`config.mk`:
```
export PLATFORM = ihp-sg13g2
export DESIGN_NAME = imem_loader
export DESIGN_NICKNAME = d
export VERILOG_FILES = /design/src/rtl/imem_loader_pkg.sv /design/src/rtl/imem_loader_byte_word_assembler.sv /design/src/rtl/imem_loader.sv
export SDC_FILE = /design/constraint.sdc
export NUM_CORES = 1
export LEC_CHECK = 0
export BUFFER_PORTS_ARGS = -buffer_cell sg13g2_buf_4
export CAP_MARGIN = 20
export CORE_ASPECT_RATIO = 1.1
export CORE_MARGIN = 20
export CORE_UTILIZATION = 54
export CTS_BUF_LIST = sg13g2_buf_2
export DETAILED_ROUTE_END_ITERATION = 10
export GPL_ROUTABILITY_DRIVEN = 0
export PLACE_DENSITY = 0.9
export SETUP_SLACK_MARGIN = 0.5
export SYNTH_ARGS = -nofsm -noshare
export SYNTH_HDL_FRONTEND = slang
export SYNTH_SLANG_ARGS = --single-unit
```
`constraint.sdc`:
```
create_clock -name clk -period 1.3 [get_ports clk]
set_input_delay 0.065 -clock clk [delete_from_list [all_inputs] [get_ports clk]]
set_output_delay 0.065 -clock clk [all_outputs]
set_load 0.01 [all_outputs]
```
`src/rtl/imem_loader_pkg.sv`:
```
// Shared definitions for the instruction memory loader.
// Holds the loader state encodings, the default instruction memory depth,
// and small helper functions used by the FSM.
package imem_loader_pkg;

  // Default instruction memory depth in 32-bit words.
  localparam int unsigned INST_MEM_SIZE = 1024;

  // Loader FSM state encodings.
  localparam logic [2:0] LD_IDLE  = 3'd0;
  localparam logic [2:0] LD_HDR   = 3'd1;
  localparam logic [2:0] LD_DATA  = 3'd2;
  localparam logic [2:0] LD_WRITE = 3'd3;
  localparam logic [2:0] LD_CSUM  = 3'd4;
  localparam logic [2:0] LD_DONE  = 3'd5;
  localparam logic [2:0] LD_ERROR = 3'd6;

  // Byte address of the word at position index, relative to base.
  function automatic logic [31:0] word_addr(input logic [31:0] base,
                                            input logic [15:0] index);
    return base + {14'd0, index, 2'b00};
  endfunction

  // States in which the loader accepts stream bytes.
  function automatic logic is_rx_state(input logic [2:0] st);
    return (st == LD_HDR) || (st == LD_DATA) || (st == LD_CSUM);
  endfunction

  // States in which the core must be held. ERROR keeps the hold so a
  // partially loaded image can never execute.
  function automatic logic is_hold_state(input logic [2:0] st);
    return (st == LD_HDR) || (st == LD_DATA) || (st == LD_WRITE) ||
           (st == LD_CSUM) || (st == LD_ERROR);
  endfunction

endpackage

```
`src/rtl/imem_loader_byte_word_assembler.sv`:
```
// Assembles big-endian 32-bit words from an accepted byte stream.
// Ports:
//   clk, rst      - clock, synchronous active-high reset
//   clear         - drop any partial word and restart at byte 0
//   byte_in       - incoming byte
//   byte_valid    - byte_in is transferred this cycle
//   word          - assembled word (meaningful when word_valid)
//   word_valid    - the 4th byte of a word is transferred this cycle
module byte_word_assembler
  import imem_loader_pkg::*;
(
  input  logic        clk,
  input  logic        rst,
  input  logic        clear,
  input  logic [7:0]  byte_in,
  input  logic        byte_valid,
  output logic [31:0] word,
  output logic        word_valid
);

  logic [1:0]  byte_cnt_r;
  // Only the first three bytes need storage; the fourth completes the
  // word combinationally so the FSM can act on the same cycle.
  logic [23:0] shift_r;

  assign word       = {shift_r, byte_in};
  assign word_valid = byte_valid && (byte_cnt_r == 2'd3);

  // Byte counter and MSB-first shift register.
  always_ff @(posedge clk) begin
    if (rst || clear) begin
      byte_cnt_r <= 2'd0;
      shift_r    <= 24'd0;
    end else if (byte_valid) begin
      byte_cnt_r <= byte_cnt_r + 2'd1;
      shift_r    <= {shift_r[15:0], byte_in};
    end else begin
      byte_cnt_r <= byte_cnt_r;
      shift_r    <= shift_r;
    end
  end

endmodule

```
`src/rtl/imem_loader.sv`:
```
// Instruction memory loader: receives a program as a byte stream
// (header word count N, N data words, XOR checksum; all big-endian) and
// writes it word-by-word into instruction memory, holding the CPU while
// loading and releasing it only after a good checksum.
// Ports:
//   clk, rst       - clock, synchronous active-high reset
//   start          - pulse to begin a session (IDLE/DONE/ERROR only)
//   rx_data/valid  - byte stream input; rx_ready grants the transfer
//   wr_en/addr/data- instruction memory write port, one strobe per word
//   cpu_hold       - stall request to the core
//   load_done      - level, load finished with matching checksum
//   load_error     - level, load aborted (oversize header or bad checksum)
//   words_written  - words written in the current session
module imem_loader
  import imem_loader_pkg::*;
#(
  parameter int unsigned MEM_WORDS = INST_MEM_SIZE,
  parameter logic [31:0] BASE_ADDR = 32'h0000_0000
) (
  input  logic        clk,
  input  logic        rst,
  input  logic        start,
  input  logic [7:0]  rx_data,
  input  logic        rx_valid,
  output logic        rx_ready,
  output logic        wr_en,
  output logic [31:0] wr_addr,
  output logic [31:0] wr_data,
  output logic        cpu_hold,
  output logic        load_done,
  output logic        load_error,
  output logic [15:0] words_written
);

  logic [2:0]  state_r;
  logic [2:0]  next_state_s;
  logic        rx_ready_r;
  logic        wr_en_r;
  logic [31:0] wr_addr_r;
  logic [31:0] wr_data_r;
  logic        cpu_hold_r;
  logic        load_done_r;
  logic        load_error_r;
  logic [15:0] words_written_r;
  logic [31:0] hdr_n_r;
  logic [31:0] csum_r;

  logic        xfer_s;
  logic        session_start_s;
  logic [31:0] word_s;
  logic        word_valid_s;
  logic [15:0] ww_next_s;
  logic        last_word_s;

  assign xfer_s          = rx_valid && rx_ready_r;
  assign session_start_s = start && ((state_r == LD_IDLE) ||
                                     (state_r == LD_DONE) ||
                                     (state_r == LD_ERROR));
  assign ww_next_s       = words_written_r + 16'd1;
  assign last_word_s     = ({16'd0, ww_next_s} == hdr_n_r);

  byte_word_assembler u_asm (
    .clk        (clk),
    .rst        (rst),
    .clear      (session_start_s),
    .byte_in    (rx_data),
    .byte_valid (xfer_s),
    .word       (word_s),
    .word_valid (word_valid_s)
  );

  // Next-state logic for the load session FSM.
  always_comb begin
    next_state_s = state_r;
    case (state_r)
      LD_IDLE, LD_DONE, LD_ERROR: begin
        if (start) next_state_s = LD_HDR;
        else       next_state_s = state_r;
      end
      LD_HDR: begin
        if (word_valid_s) begin
          if (word_s > MEM_WORDS)   next_state_s = LD_ERROR;
          else if (word_s == 32'd0) next_state_s = LD_CSUM;
          else                      next_state_s = LD_DATA;
        end else begin
          next_state_s = state_r;
        end
      end
      LD_DATA: begin
        if (word_valid_s) next_state_s = LD_WRITE;
        else              next_state_s = state_r;
      end
      LD_WRITE: begin
        if (last_word_s) next_state_s = LD_CSUM;
        else             next_state_s = LD_DATA;
      end
      LD_CSUM: begin
        if (word_valid_s) begin
          if (word_s == csum_r) next_state_s = LD_DONE;
          else                  next_state_s = LD_ERROR;
        end else begin
          next_state_s = state_r;
        end
      end
      default: next_state_s = LD_IDLE;
    endcase
  end

  // State, registered outputs (decoded from next state), and datapath.
  always_ff @(posedge clk) begin
    if (rst) begin
      state_r         <= LD_IDLE;
      rx_ready_r      <= 1'b0;
      wr_en_r         <= 1'b0;
      wr_addr_r       <= 32'd0;
      wr_data_r       <= 32'd0;
      cpu_hold_r      <= 1'b0;
      load_done_r     <= 1'b0;
      load_error_r    <= 1'b0;
      words_written_r <= 16'd0;
      hdr_n_r         <= 32'd0;
      csum_r          <= 32'd0;
    end else begin
      state_r      <= next_state_s;
      rx_ready_r   <= is_rx_state(next_state_s);
      wr_en_r      <= (next_state_s == LD_WRITE);
      cpu_hold_r   <= is_hold_state(next_state_s);
      load_done_r  <= (next_state_s == LD_DONE);
      load_error_r <= (next_state_s == LD_ERROR);

      if (session_start_s) begin
        words_written_r <= 16'd0;
        csum_r          <= 32'd0;
        hdr_n_r         <= 32'd0;
      end else if (state_r == LD_HDR && word_valid_s) begin
        hdr_n_r <= word_s;
      end else if (state_r == LD_DATA && word_valid_s) begin
        // Present the word during the WRITE cycle; index = words so far.
        wr_data_r <= word_s;
        wr_addr_r <= word_addr(BASE_ADDR, words_written_r);
      end else if (state_r == LD_WRITE) begin
        csum_r          <= csum_r ^ wr_data_r;
        words_written_r <= ww_next_s;
      end else begin
        words_written_r <= words_written_r;
      end
    end
  end

  assign rx_ready      = rx_ready_r;
  assign wr_en         = wr_en_r;
  assign wr_addr       = wr_addr_r;
  assign wr_data       = wr_data_r;
  assign cpu_hold      = cpu_hold_r;
  assign load_done     = load_done_r;
  assign load_error    = load_error_r;
  assign words_written = words_written_r;

endmodule
```
* Word-level counts from Yosys, hierarchy flattened
Cells that the tools add are included.
** Storage, ports and cells
- Output and inout bits :: 85
- Register bits :: 162
- Input port bits :: 12
** Operators by class
- Add/sub/neg operators :: 2
- Mux-type cells :: 9
- Bitwise logic cells :: 4
- Order comparisons :: 1
- Reductions and logical operators :: 19
- Equal/unequal tests :: 15
** Operators by type and width (count)
- equality test 16 x 32 -> 1 bit :: 1
- equality test 32 bit :: 1
- greater-than comparator 32 x 11 -> 1 bit (second input constant) :: 1
- logical NOT 32 bit :: 1
- bitwise XOR 32 bit :: 1
- 2-to-1 mux 3 bit :: 7
- equality test 3 bit (second input constant) :: 6
- adder 16 x 1 -> 16 bit (second input constant) :: 1
- one-hot mux 3 bit (5 select lines) :: 1
- equality test 3 x 2 -> 1 bit (second input constant) :: 4
- logical OR 1 bit :: 8
- equality test 3 x 1 -> 1 bit (second input constant) :: 2
- AND reduction 3 bit :: 2
- logical AND 1 bit :: 5
- logical NOT 3 bit :: 1
- NOT 1 bit :: 3
- OR reduction 3 bit :: 1
- adder 2 x 1 -> 2 bit (second input constant) :: 1
- equality test 2 bit (second input constant) :: 1
- 2-to-1 mux 2 bit :: 1
- OR reduction 2 bit :: 1

* Logic depth before layout (Yosys ltp)
Gate-level depths: netlist of the first run.
- Depth in word-level cells :: 10
- Gate-level depth with buffers :: 10

* Cells and area by module
Synthesis of the first run repeated with hierarchy kept, for this count alone.
** Second synthesis, totals
- Cells, all modules :: 927
- Area, all modules :: 15173.7 um^2
** By module, submodules not included
- imem_loader :: area each 12838.5 um^2, cells each 804, times used 1
- byte_word_assembler :: area each 2335.1 um^2, cells each 123, times used 1

* Worst setup path after synthesis of the first run
No wires, ideal clock.
- Kind :: register to register
- Start point :: register words_written_r[6] (netlist: words_written[6])
- End point :: register state_r[1]
- Path slack :: -0.099 ns
- Library setup time :: 0.133 ns
- Stages on the path, launching flop included :: 10
- Arrival :: 1.266 ns
- Cells stage by stage :: dfrbpq_1 -> buf_8 -> and4_1 -> buf_8 -> and4_2 -> nor2_1 -> a21o_1 -> nor4_2 -> and4_1 -> a221oi_1
** Between the ends
- Cells in the longest elaborated chain, start to end :: 4
** Ends and longest elaborated chain
- from (decl) :: line imem_loader.sv:44 : logic [15:0] words_written_r;
- from (signal assigned) :: line imem_loader.sv:143 : words_written_r <= ww_next_s;
- from (signal assigned) :: line imem_loader.sv:145 : words_written_r <= words_written_r;
- adder 16 x 1 -> 16 bit :: line imem_loader.sv:59 : assign ww_next_s = words_written_r + 16'd1;
- equality test 16 x 32 -> 1 bit :: line imem_loader.sv:60 : assign last_word_s = ({16'd0, ww_next_s} == hdr_n_r);
- 2-to-1 mux 3 bit :: line imem_loader.sv:94 : if (last_word_s) next_state_s = LD_CSUM;
- one-hot mux 3 bit (5 select lines) :: line imem_loader.sv:75 : case (state_r)
- to (signal assigned) :: line imem_loader.sv:124 : state_r <= next_state_s;
- to (decl) :: line imem_loader.sv:35 : logic [2:0] state_r;
No other way between the ends.
A chain may end at the register's enable or synchronous reset.

* Final worst setup path of the first run
- Start point :: register u_asm.shift_r[5]
- End point :: register rx_ready_r (netlist: rx_ready)
** Between the ends
- Cells in the longest elaborated chain, start to end :: 8
- Elaborated cells between the ends (all ways) :: 14
- Those cells by class :: 1 x order compare; 4 x eq/ne; 6 x mux; 3 x reduce/logical
** Ends and longest elaborated chain
- from (decl) :: line imem_loader_byte_word_assembler.sv:24 : logic [23:0] shift_r;
- from (signal assigned) :: line imem_loader_byte_word_assembler.sv:36 : shift_r <= {shift_r[15:0], byte_in};
- from (signal assigned) :: line imem_loader_byte_word_assembler.sv:39 : shift_r <= shift_r;
- branches (longest 4 deep; another with greater-than comparator 32 x 11 -> 1 bit)
- one-hot mux 3 bit (5 select lines) * :: line imem_loader.sv:75
- equality test 3 x 1 -> 1 bit / equality test 3 x 2 -> 1 bit (equally long branches) :: line imem_loader_pkg.sv:26 : return (st == LD_HDR) || (st == LD_DATA) || (st == LD_CSUM);
- logical OR 1 bit :: line imem_loader_pkg.sv:26
- logical OR 1 bit * :: line imem_loader_pkg.sv:26
- to (signal assigned) :: line imem_loader.sv:125 : rx_ready_r <= is_rx_state(next_state_s);
- to (decl) :: line imem_loader.sv:37 : logic rx_ready_r;
Mark *: on every way between the ends.

==> reports/results.tsv, run 1 <==
metric	value	unit
status	finished, violations left	
violations	max-fanout violations, negative setup slack	
syn_to_final_growth	56.2	%
fin_crit_sh	1.30	
drt_first_pass_iters	5	
diodes	0	
synth_ff_type	dfrbpq_1	
rsz0062_at_grt	true	
fillers	762	
dieArea	43700	um2
cts_sinks	162	
ys_types	39	
yosysSeqAreaShare	0.515	
ys_top_cells_by_area	dfrbpq_1 51%, nand2_1 12%, a21oi_1 6.9%	
maxCapViolCount	0	
fin_nets	1486	
end_kind	register	
h-tree-depth	5	
insertion_delay	0.51	ns
cts_buffers	49	
final_max_slew_viol_count	0	
crit_required	1.65	ns
grt_pass1_vias	8737	
antenna_found_initial	0	
cts_buffer_depth	3	
grt-ovfl-total	0	
slowest_stage	dfrbpq_2	
ys.warnings.count	1	
dpl.hpwl	25500	um
dpl.cell_count	1289	
synth_largest_area_cell	dfrbpq_1	
taps	0	
finalSetupViolCount	91	
critPathMaxFanout	6	
setup_ws	-0.393	ns
synth-seq-cells	162	
ir_drop	0.00554	V
clock_skew	0.0377	ns
die_y	217	um
num_io_pins	97	
grt_max_degree	17	
grt_use_total	0.142	
fmax	0.591	GHz
netlist_instances	922	
cts.clk_slew.worst_paths	0.08	ns
crit_arrival	2.04	ns
avgSynthCellArea	16.7	um2
hold_viol	0	
drc	0	
drive_above_1_share	0.439	
via_per_inst	6.36	
hold_path_class	primary input to register	
start_util	0.551	
vias	9404	
cts-root-buf	buf_2	
startpoint_type	register	
critPathBufInv	2	
yosysTopAreaCellShare	0.515	
relSlewSlack	0.865	
detail_route.wl_per_cell	36.2	um
ant_nets	0	
synth_commonest_cells	262 x nand2_1, 162 x dfrbpq_1, 118 x a21oi_1	
routed_wl	53600	um
core	28000	um2
synth.most_common_cell	nand2_1	
rows	46	
final_core_utilization	0.861	
slowest_delay	0.22	ns
cts_tree	built	
netlist_area	15400	um2
die_x	201	um
cp_cell_sequence	xnor2_1 -> nand4_1 -> buf_2 -> nor4_2 -> nand2_1 -> a221oi_1 -> buf_2 -> xnor2_1 -> a221oi_1	
crit_family	simple AND/OR/NAND/NOR gates	
first_iter_violations	1229	
port_buffers	80	
period_minus_slack	1.69	ns
power_density	402	nW/um2
fin_cells	1479	
finalSetupTns	-8.46	ns
path_class	register to register	
tightestPinTransition	0.340	ns
leakage	524	nW
grt_pass1_wl	68600	um
fanout_violations	1	
[registers in the layout (all words and copies together), names as in the netlist]
register	count
u_asm.shift_r	24
rx_ready	1
wr_data	32
wr_addr	16
words_written	16
state_r	3
u_asm.byte_cnt_r	2
hdr_n_r	32
cpu_hold	1
wr_en	1
load_done	1
csum_r	32
load_error	1
[cell families (layout without fill, tap and decap cells)]
family | Yosys count | after routing | share of synthesized area
flip-flops | 162 | 162 | 0.515
other | 2 | 178 | 0.000942
AND/OR/NAND/NOR | 419 | 419 | 0.223
buffers and inverters | 101 | 482 | 0.0822
AO/OA/AOI/OAI | 137 | 137 | 0.0836
XOR/XNOR | 99 | 99 | 0.0932
multiplexers | 2 | 2 | 0.00235
[final cells by class]
type	count	area [um2]	share of cell area
Clock buffer	54	490	0.0204
Clock inverter	2	10.9	0.000452
Inverter	7	50.8	0.00211
Multi-Input combinational cell	657	7460	0.310
Sequential cell	162	8080	0.336
Tie cell	178	1290	0.0537
Timing Repair Buffer	419	6690	0.278
[placed cells by master (no fill, tap or decap), types with 2 or more instances in the layout]
master	netlist	final
tielo	1	16
xor2_1	47	47
dlygate4sd3_1	0	13
inv_1	7	8
or4_1	2	2
buf_8	23	100
nor3_1	6	5
nand2_2	3	154
nor2_1	66	9
a221oi_1	3	3
nand2_1	262	111
o21ai_1	6	6
nand3b_1	3	3
and4_2	1	3
nor4_1	9	8
nand4_1	14	14
and4_1	8	6
dfrbpq_1	162	81
nor2_2	1	58
a22oi_1	5	5
buf_1	55	210
nor4_2	7	8
buf_2	7	89
nand3_1	4	4
a21o_1	4	3
buf_16	3	45
a21oi_1	118	29
and2_1	11	10
buf_4	5	16
nor2b_1	6	6
or2_1	3	3
xnor2_1	52	52
and3_1	2	2
dfrbpq_2	0	81
tiehi	1	162
nand2b_1	9	9
mux2_1	2	2
a21oi_2	1	90
[metrics by stage]
step	total power [mW]	worst slack [ns]	cell area [um2]	hold WS, ns
4_1_cts	9.28	-0.165	23100	0.00259
6_report	9.67	-0.393	24100	0.107
3_5_place_dp	7.14	-0.237	18700	0.226
5_1_grt	9.85	-0.411	24100	0.0437
2_1_floorplan	7.11	-0.0693	17900	0.166
3_3_place_gp	7.13	-0.207	18700	0.226
[where the power goes]
group / internal, mW / total, mW / switching [mW]
logic: 0.311 / 0.670 / 0.359
clock network: 0.829 / 2.30 / 1.47
registers: 6.69 / 6.71 / 0.0136
total: 7.83 / 9.67 / 1.84
[routing by layer]
| metal | routed length, um | part of all wire | vias to the layer above | track usage |
|---|---|---|---|---|
| Metal5 | 66 | 0.0012 | - | 0 |
| Metal4 | 8430 | 0.16 | 9 | 0.0338 |
| Metal3 | 18200 | 0.34 | 899 | 0.181 |
| Metal2 | 26900 | 0.50 | 4462 | 0.374 |
| Metal1 | - | - | 4034 | - |
[tightest hold or removal path: stages]
cell,delay (ns)
dlygate4sd3_1,0.35
buf_4,0.11
a221oi_1,0.04
[timing repair]
item / in CTS / in global routing
cloned: 0 / 0
setup buffers: 86 / 35
pin swaps: 139 / 30
hold endpoints to repair: 33 / 2
hold buffers: 12 / 1
resized for setup: 484 / 78
endpoints found under the setup margin: 231 / 231
[final timing paths]
check	startpoint	end	slack, ns	cells past startpoint
hold reg to reg	hdr_n_r[22]	hdr_n_r[22]	0.31	2
setup reg to reg	u_asm.shift_r[5]	rx_ready	-0.39	9
setup / recovery	u_asm.shift_r[5]	rx_ready	-0.39	9
hold / removal	rst	rx_ready	0.11	3
(Power assumes the default switching activity.)
==> run 2: changes to the inputs <==
Settings changed: CORE_UTILIZATION 54 to 47, PLACE_DENSITY 0.9 to 0.81.
==> reports/results.tsv, run 2 (same netlist as run 1, synthesis figures left out) <==
metric	value	unit	change
status	finished, violations left		
violations	negative hold slack, max-fanout violations, negative setup slack		
cts_hold_repair.buffers	10		-2
fmax	0.598	GHz	+1.2%
fin_crit_sh	1.29		-0.0159
slowest_delay	0.26	ns	+0.04 ns
insertion_delay	0.48	ns	-0.03 ns
rows	49		+6.5%
grt-ovfl-total	0		unchanged
cts_sinks	162		unchanged
die_x	213	um	+5.8%
via_per_inst	5.72		-10%
startpoint	u_asm.shift_r[15]		
leakage	760	nW	+45%
drive_above_1_share	0.447		+0.00756
core	31900	um2	+14%
startpoint_type	register		
h-tree-depth	5		unchanged
critPathMaxFanout	5		-1
fin_nets	1463		-1.5%
finalSetupViolCount	58		-36%
cts.clk_slew.worst_paths	0.09	ns	about the same
wl_metal3	15500	um	-15%
antenna_found_initial	0		unchanged
fin_cells	1454		-1.7%
final_cell_mix	199 x buf_1, 162 x tiehi, 161 x nand2_2		
start_util	0.483		-0.0683
grt_use_total	0.112		-0.0303
cts-root-buf	buf_2		
drt_first_pass_iters	5		unchanged
die_y	230	um	+5.9%
final_max_slew_viol_count	0		unchanged
final_common_cell	buf_1		
wl_metal4	3130	um	-63%
relSlewSlack	0.887		+0.0229
cts_buffers	49		unchanged
hp-start	rst		
dpl.cell_count	1288		-0.078%
rsz0062_at_grt	true		
crit_top_cell	buf_2		
ir_drop	0.00648	V	+17%
cts_buffer_depth	3		unchanged
syn_to_final_growth	54.1	%	
cts_tree	built		
hold_path_class	primary input to register		
wl_metal2	23500	um	-13%
rr_startpoint	u_asm.shift_r[15]		
port_buffers	80		unchanged
period_minus_slack	1.67	ns	-0.0207 ns
dieArea	48900	um2	+12%
critPathBufInv	2		unchanged
first_iter_violations	636		-48%
whs	-0.184	ns	-0.291 ns
end_kind	register		
crit_family	simple AND/OR/NAND/NOR gates		
setup_ws	-0.372	ns	+0.0207 ns
clock_skew	0.0556	ns	+0.0179 ns
diodes	0		unchanged
maxCapViolCount	0		unchanged
crit_required	1.65	ns	about the same
ant_nets	0		unchanged
path_class	register to register		
hold_viol	4		+4
dpl.hpwl	25300	um	-0.74%
vias	8320		-12%
num_io_pins	97		unchanged
detail_route.wl_per_cell	29.0	um	-20%
cp_cell_sequence	xnor2_1 -> nand4_1 -> nor4_2 -> nand2_1 -> a221oi_1 -> buf_2 -> buf_2 -> and4_1 -> nor3_2		
routed_wl	42100	um	-21%
grt_max_degree	17		unchanged
grt_pass1_wl	61400	um	-11%
power_density	396	nW/um2	-1.5%
slowest_stage	dfrbpq_1		
grt_pass1_vias	8168		-6.5%
taps	0		unchanged
fanout_violations	1		unchanged
crit_arrival	2.02	ns	-0.02 ns
tightestPinTransition	0.282	ns	-0.0575 ns
drc	0		unchanged
==> run 2: path summary, 6_finish.rpt <==
| kind | to | slack, ns | cells past startpoint |
|---|---|---|---|
| min reg2reg | hdr_n_r[20] | 0.31 | 2 |
| max | cpu_hold | -0.37 | 9 |
| max reg2reg | cpu_hold | -0.37 | 9 |
| min | wr_data[30] | -0.18 | 2 |
==> run 2: report_power, final <==
group | internal (mW) | total (mW) | switching (mW)
logic | 0.279 | 0.589 | 0.309
clock network | 0.794 | 2.08 | 1.29
registers | 6.71 | 6.72 | 0.0117
==> run 2: worst register-to-register path, stage delays in order (launching register included) <==
cell and delay [ns]:
dfrbpq_1 0.26, xnor2_1 0.13, nand4_1 0.17, nor4_2 0.22
nand2_1 0.12, a221oi_1 0.19, buf_2 0.16, buf_2 0.10
and4_1 0.15, nor3_2 0.04
==> run 2: timing repair <==
item                       CTS  global route
setup buffers               76            26
hold endpoints to repair    31             4
gates resized for setup    483            72
setup endpoints to repair  231           231
pin swaps                  142            36
==> run 2: area by class of cell <==
type	instances	area [um2]
flip-flops and latches	162	8080
repair buffers	396	6330
tie cells	178	1290
clock buffers	52	472
clock inverters	2	10.9
inverters	7	45.4
multi-input cells	657	7510
fillers	1192	8170
==> run 2: per-stage QoR <==
stage / setup WS (ns) / setup TNS (ns) / area [um2] / util / power [mW]
after floorplan: -0.0693 / -0.145 / 17900 / - / 7.11
after global placement: -0.225 / -0.900 / 18700 / 0.587 / 7.14
after detailed placement: -0.265 / -1.18 / 18700 / 0.587 / 7.14
after CTS: -0.218 / -1.08 / 23100 / 0.723 / 9.27
after global routing: -0.465 / -8.00 / 23700 / 0.744 / 9.62
final: -0.372 / -3.52 / 23700 / 0.744 / 9.39
==> run 2: metal layers <==
metal | vias up | track usage | share of wire
Metal1 | 3993 | - | -
Metal2 | 3892 | 0.312 | 0.56
Metal4 | 15 | 0.00851 | 0.074
Metal3 | 420 | 0.147 | 0.37
Metal5 | - | 0 | 0.0013
==> run 3: changes to the inputs <==
Settings changed: BUFFER_PORTS_ARGS -buffer_cell sg13g2_buf_4 to -buffer_cell sg13g2_buf_1, CORE_ASPECT_RATIO 1.1 to 0.9.
==> reports/results.tsv, run 3 (same netlist as run 1, synthesis figures left out) <==
metric	value	unit	change
rows	44		-10%
final_cell_mix	236 x buf_1, 173 x nand2_2, 162 x tiehi		
syn_to_final_growth	57.3	%	
port_buffers	80		unchanged
fanout_violations	1		unchanged
whs	0.0121	ns	+0.196 ns
path_class	register to register		
hold_viol	0		-4
die_x	231	um	+8.6%
slowest_stage	dfrbpq_1		
wl_metal4	6930	um	+120%
taps	0		unchanged
p_sw	1.75	mW	+8.6%
critPathMaxFanout	6		+1
grt_pass1_vias	8540		+4.6%
finalSetupTns	-5.33	ns	-1.82 ns
leakage	737	nW	-3.0%
routed.top_layer	Metal5		
stdcell_area	24200	um2	+2.1%
p_seq_frac	0.702		-0.014
num_io_pins	97		unchanged
p_clk_frac	0.233		+0.011
grt_use_total	0.118		+0.00631
fin_crit_sh	1.34		+0.0518
startpoint_type	register		
via_per_inst	6.13		+7.2%
placed_area	18100	um2	-3.2%
violations	max-fanout violations, negative setup slack		
dpl.hpwl	25300	um	about the same
pwr-share-comb	0.065		+0.002
drive_above_1_share	0.444		-0.00267
rsz0062_at_grt	true		
crit_required	1.62	ns	-0.03 ns
dieArea	48900	um2	about the same
cts_buffer_depth	3		unchanged
start_util	0.486		+0.00340
crit_top_cell	a221oi_1		
crit_family	simple AND/OR/NAND/NOR gates		
grt-ovfl-total	0		unchanged
h-tree-depth	5		unchanged
slowest_delay	0.27	ns	about the same
grt_max_degree	17		unchanged
p_int	7.82	mW	+0.44%
critPathBufInv	1		-1
relSlewSlack	0.885		-0.00241
wl_metal2	25600	um	+9.1%
final_common_cell	buf_1		
sw_frac_of_total	0.183		+0.0113
routed_wl	50400	um	+20%
insertion_delay	0.49	ns	about the same
power_density	395	nW/um2	-0.23%
crit_arrival	2.06	ns	+0.04 ns
cts_tree	built		
finalSetupViolCount	61		+5.2%
cp_cell_sequence	xnor2_1 -> nand4_1 -> nor4_2 -> nand2_1 -> a221oi_1 -> buf_2 -> nand2_2 -> a221oi_1		
setup_ws	-0.439	ns	-0.0674 ns
detail_route.wl_per_cell	33.8	um	+17%
drc	0		unchanged
cts-root-buf	buf_2		
cts_buffers	49		unchanged
cts.clk_slew.worst_paths	0.10	ns	about the same
fmax	0.575	GHz	-3.9%
diodes	0		unchanged
ant_nets	0		unchanged
maxCapViolCount	0		unchanged
hold_path_class	primary input to register		
ir_drop	0.00473	V	-27%
status	finished, violations left		
clock_skew	0.0570	ns	+0.00146 ns
drt_first_pass_iters	5		unchanged
core	31700	um2	-0.70%
grt_pass1_wl	65300	um	+6.3%
antenna_found_initial	0		unchanged
wl_metal3	17700	um	+14%
period_minus_slack	1.74	ns	+0.0674 ns
die_y	212	um	-7.9%
final_max_slew_viol_count	0		unchanged
fin_nets	1498		+2.4%
first_iter_violations	1043		+64%
tightestPinTransition	0.288	ns	+0.00603 ns
end_kind	register		
vias	9148		+10%
cts_sinks	162		unchanged
-- run 3: cell types whose count changed in the layout (fill, tap and decap cells not counted), moves of 4 or more --
cell,previous run,this run
buf_2,73,92
a21oi_1,20,16
dfrbpq_2,81,71
nand2_2,161,173
nand2_1,104,92
buf_1,199,236
buf_8,108,94
buf_4,21,4
dfrbpq_1,81,91
a21oi_2,99,103
buf_16,37,48
-- run 3: worst paths after layout --
kind                            cells after the start   startpoint  slack, ns           to
worst max register to register                      8   csum_r[28]      -0.44     rx_ready
worst max-delay path                                8   csum_r[28]      -0.44     rx_ready
worst min register to register                      2  hdr_n_r[27]       0.32  hdr_n_r[27]
worst min-delay path                                5   rx_data[7]       0.01   hdr_n_r[7]
-- run 3: routing by layer --
| layer | track usage | up-vias |
|---|---|---|
| Metal2 | 0.311 | 4284 |
| Metal1 | - | 4071 |
| Metal4 | 0.0192 | 37 |
| Metal3 | 0.161 | 756 |
| Metal5 | 0.000560 | - |
-- run 3: per-stage QoR --
stage	power (mW)	worst slack [ns]	std cells	util
after floorplan	7.11	-0.0693	1098	-
after global placement	7.12	-0.186	1299	0.572
after detailed placement	7.13	-0.216	1299	0.572
after CTS	9.24	-0.144	1459	0.715
after global routing	9.75	-0.508	1492	0.765
final	9.57	-0.439	1492	0.765
-- run 3: power groups by stage --
stage	Combinational (mW)	Clock, mW	Sequential [mW]
2_1_floorplan	0.277	0	6.84
3_3_place_gp	0.282	0	6.84
3_5_place_dp	0.286	0	6.84
4_1_cts	0.485	2.03	6.72
5_1_grt	0.650	2.40	6.70
6_report	0.625	2.23	6.71
-- run 3: what timing repair did --
action,CTS,global route
pin swaps,94,46
endpoints found under the setup margin,231,231
endpoints found under the hold margin,20,9
setup buffers,94,30
gates resized for setup,510,159
hold buffers,9,3
-- run 3: tightest hold or removal path: stages --
cell,delay (ns)
buf_1,0.08
buf_1,0.10
buf_1,0.12
nand2_2,0.05
a21oi_2,0.05
-- run 3: layout make-up --
type                            count  area [um2]
Clock buffer                       55         499
Clock inverter                      2        10.9
Fill cell                        1087        7460
Inverter                            7        52.6
Multi-Input combinational cell    657        7620
Sequential cell                   162        8070
Tie cell                          178        1290
Timing Repair Buffer              431        6700
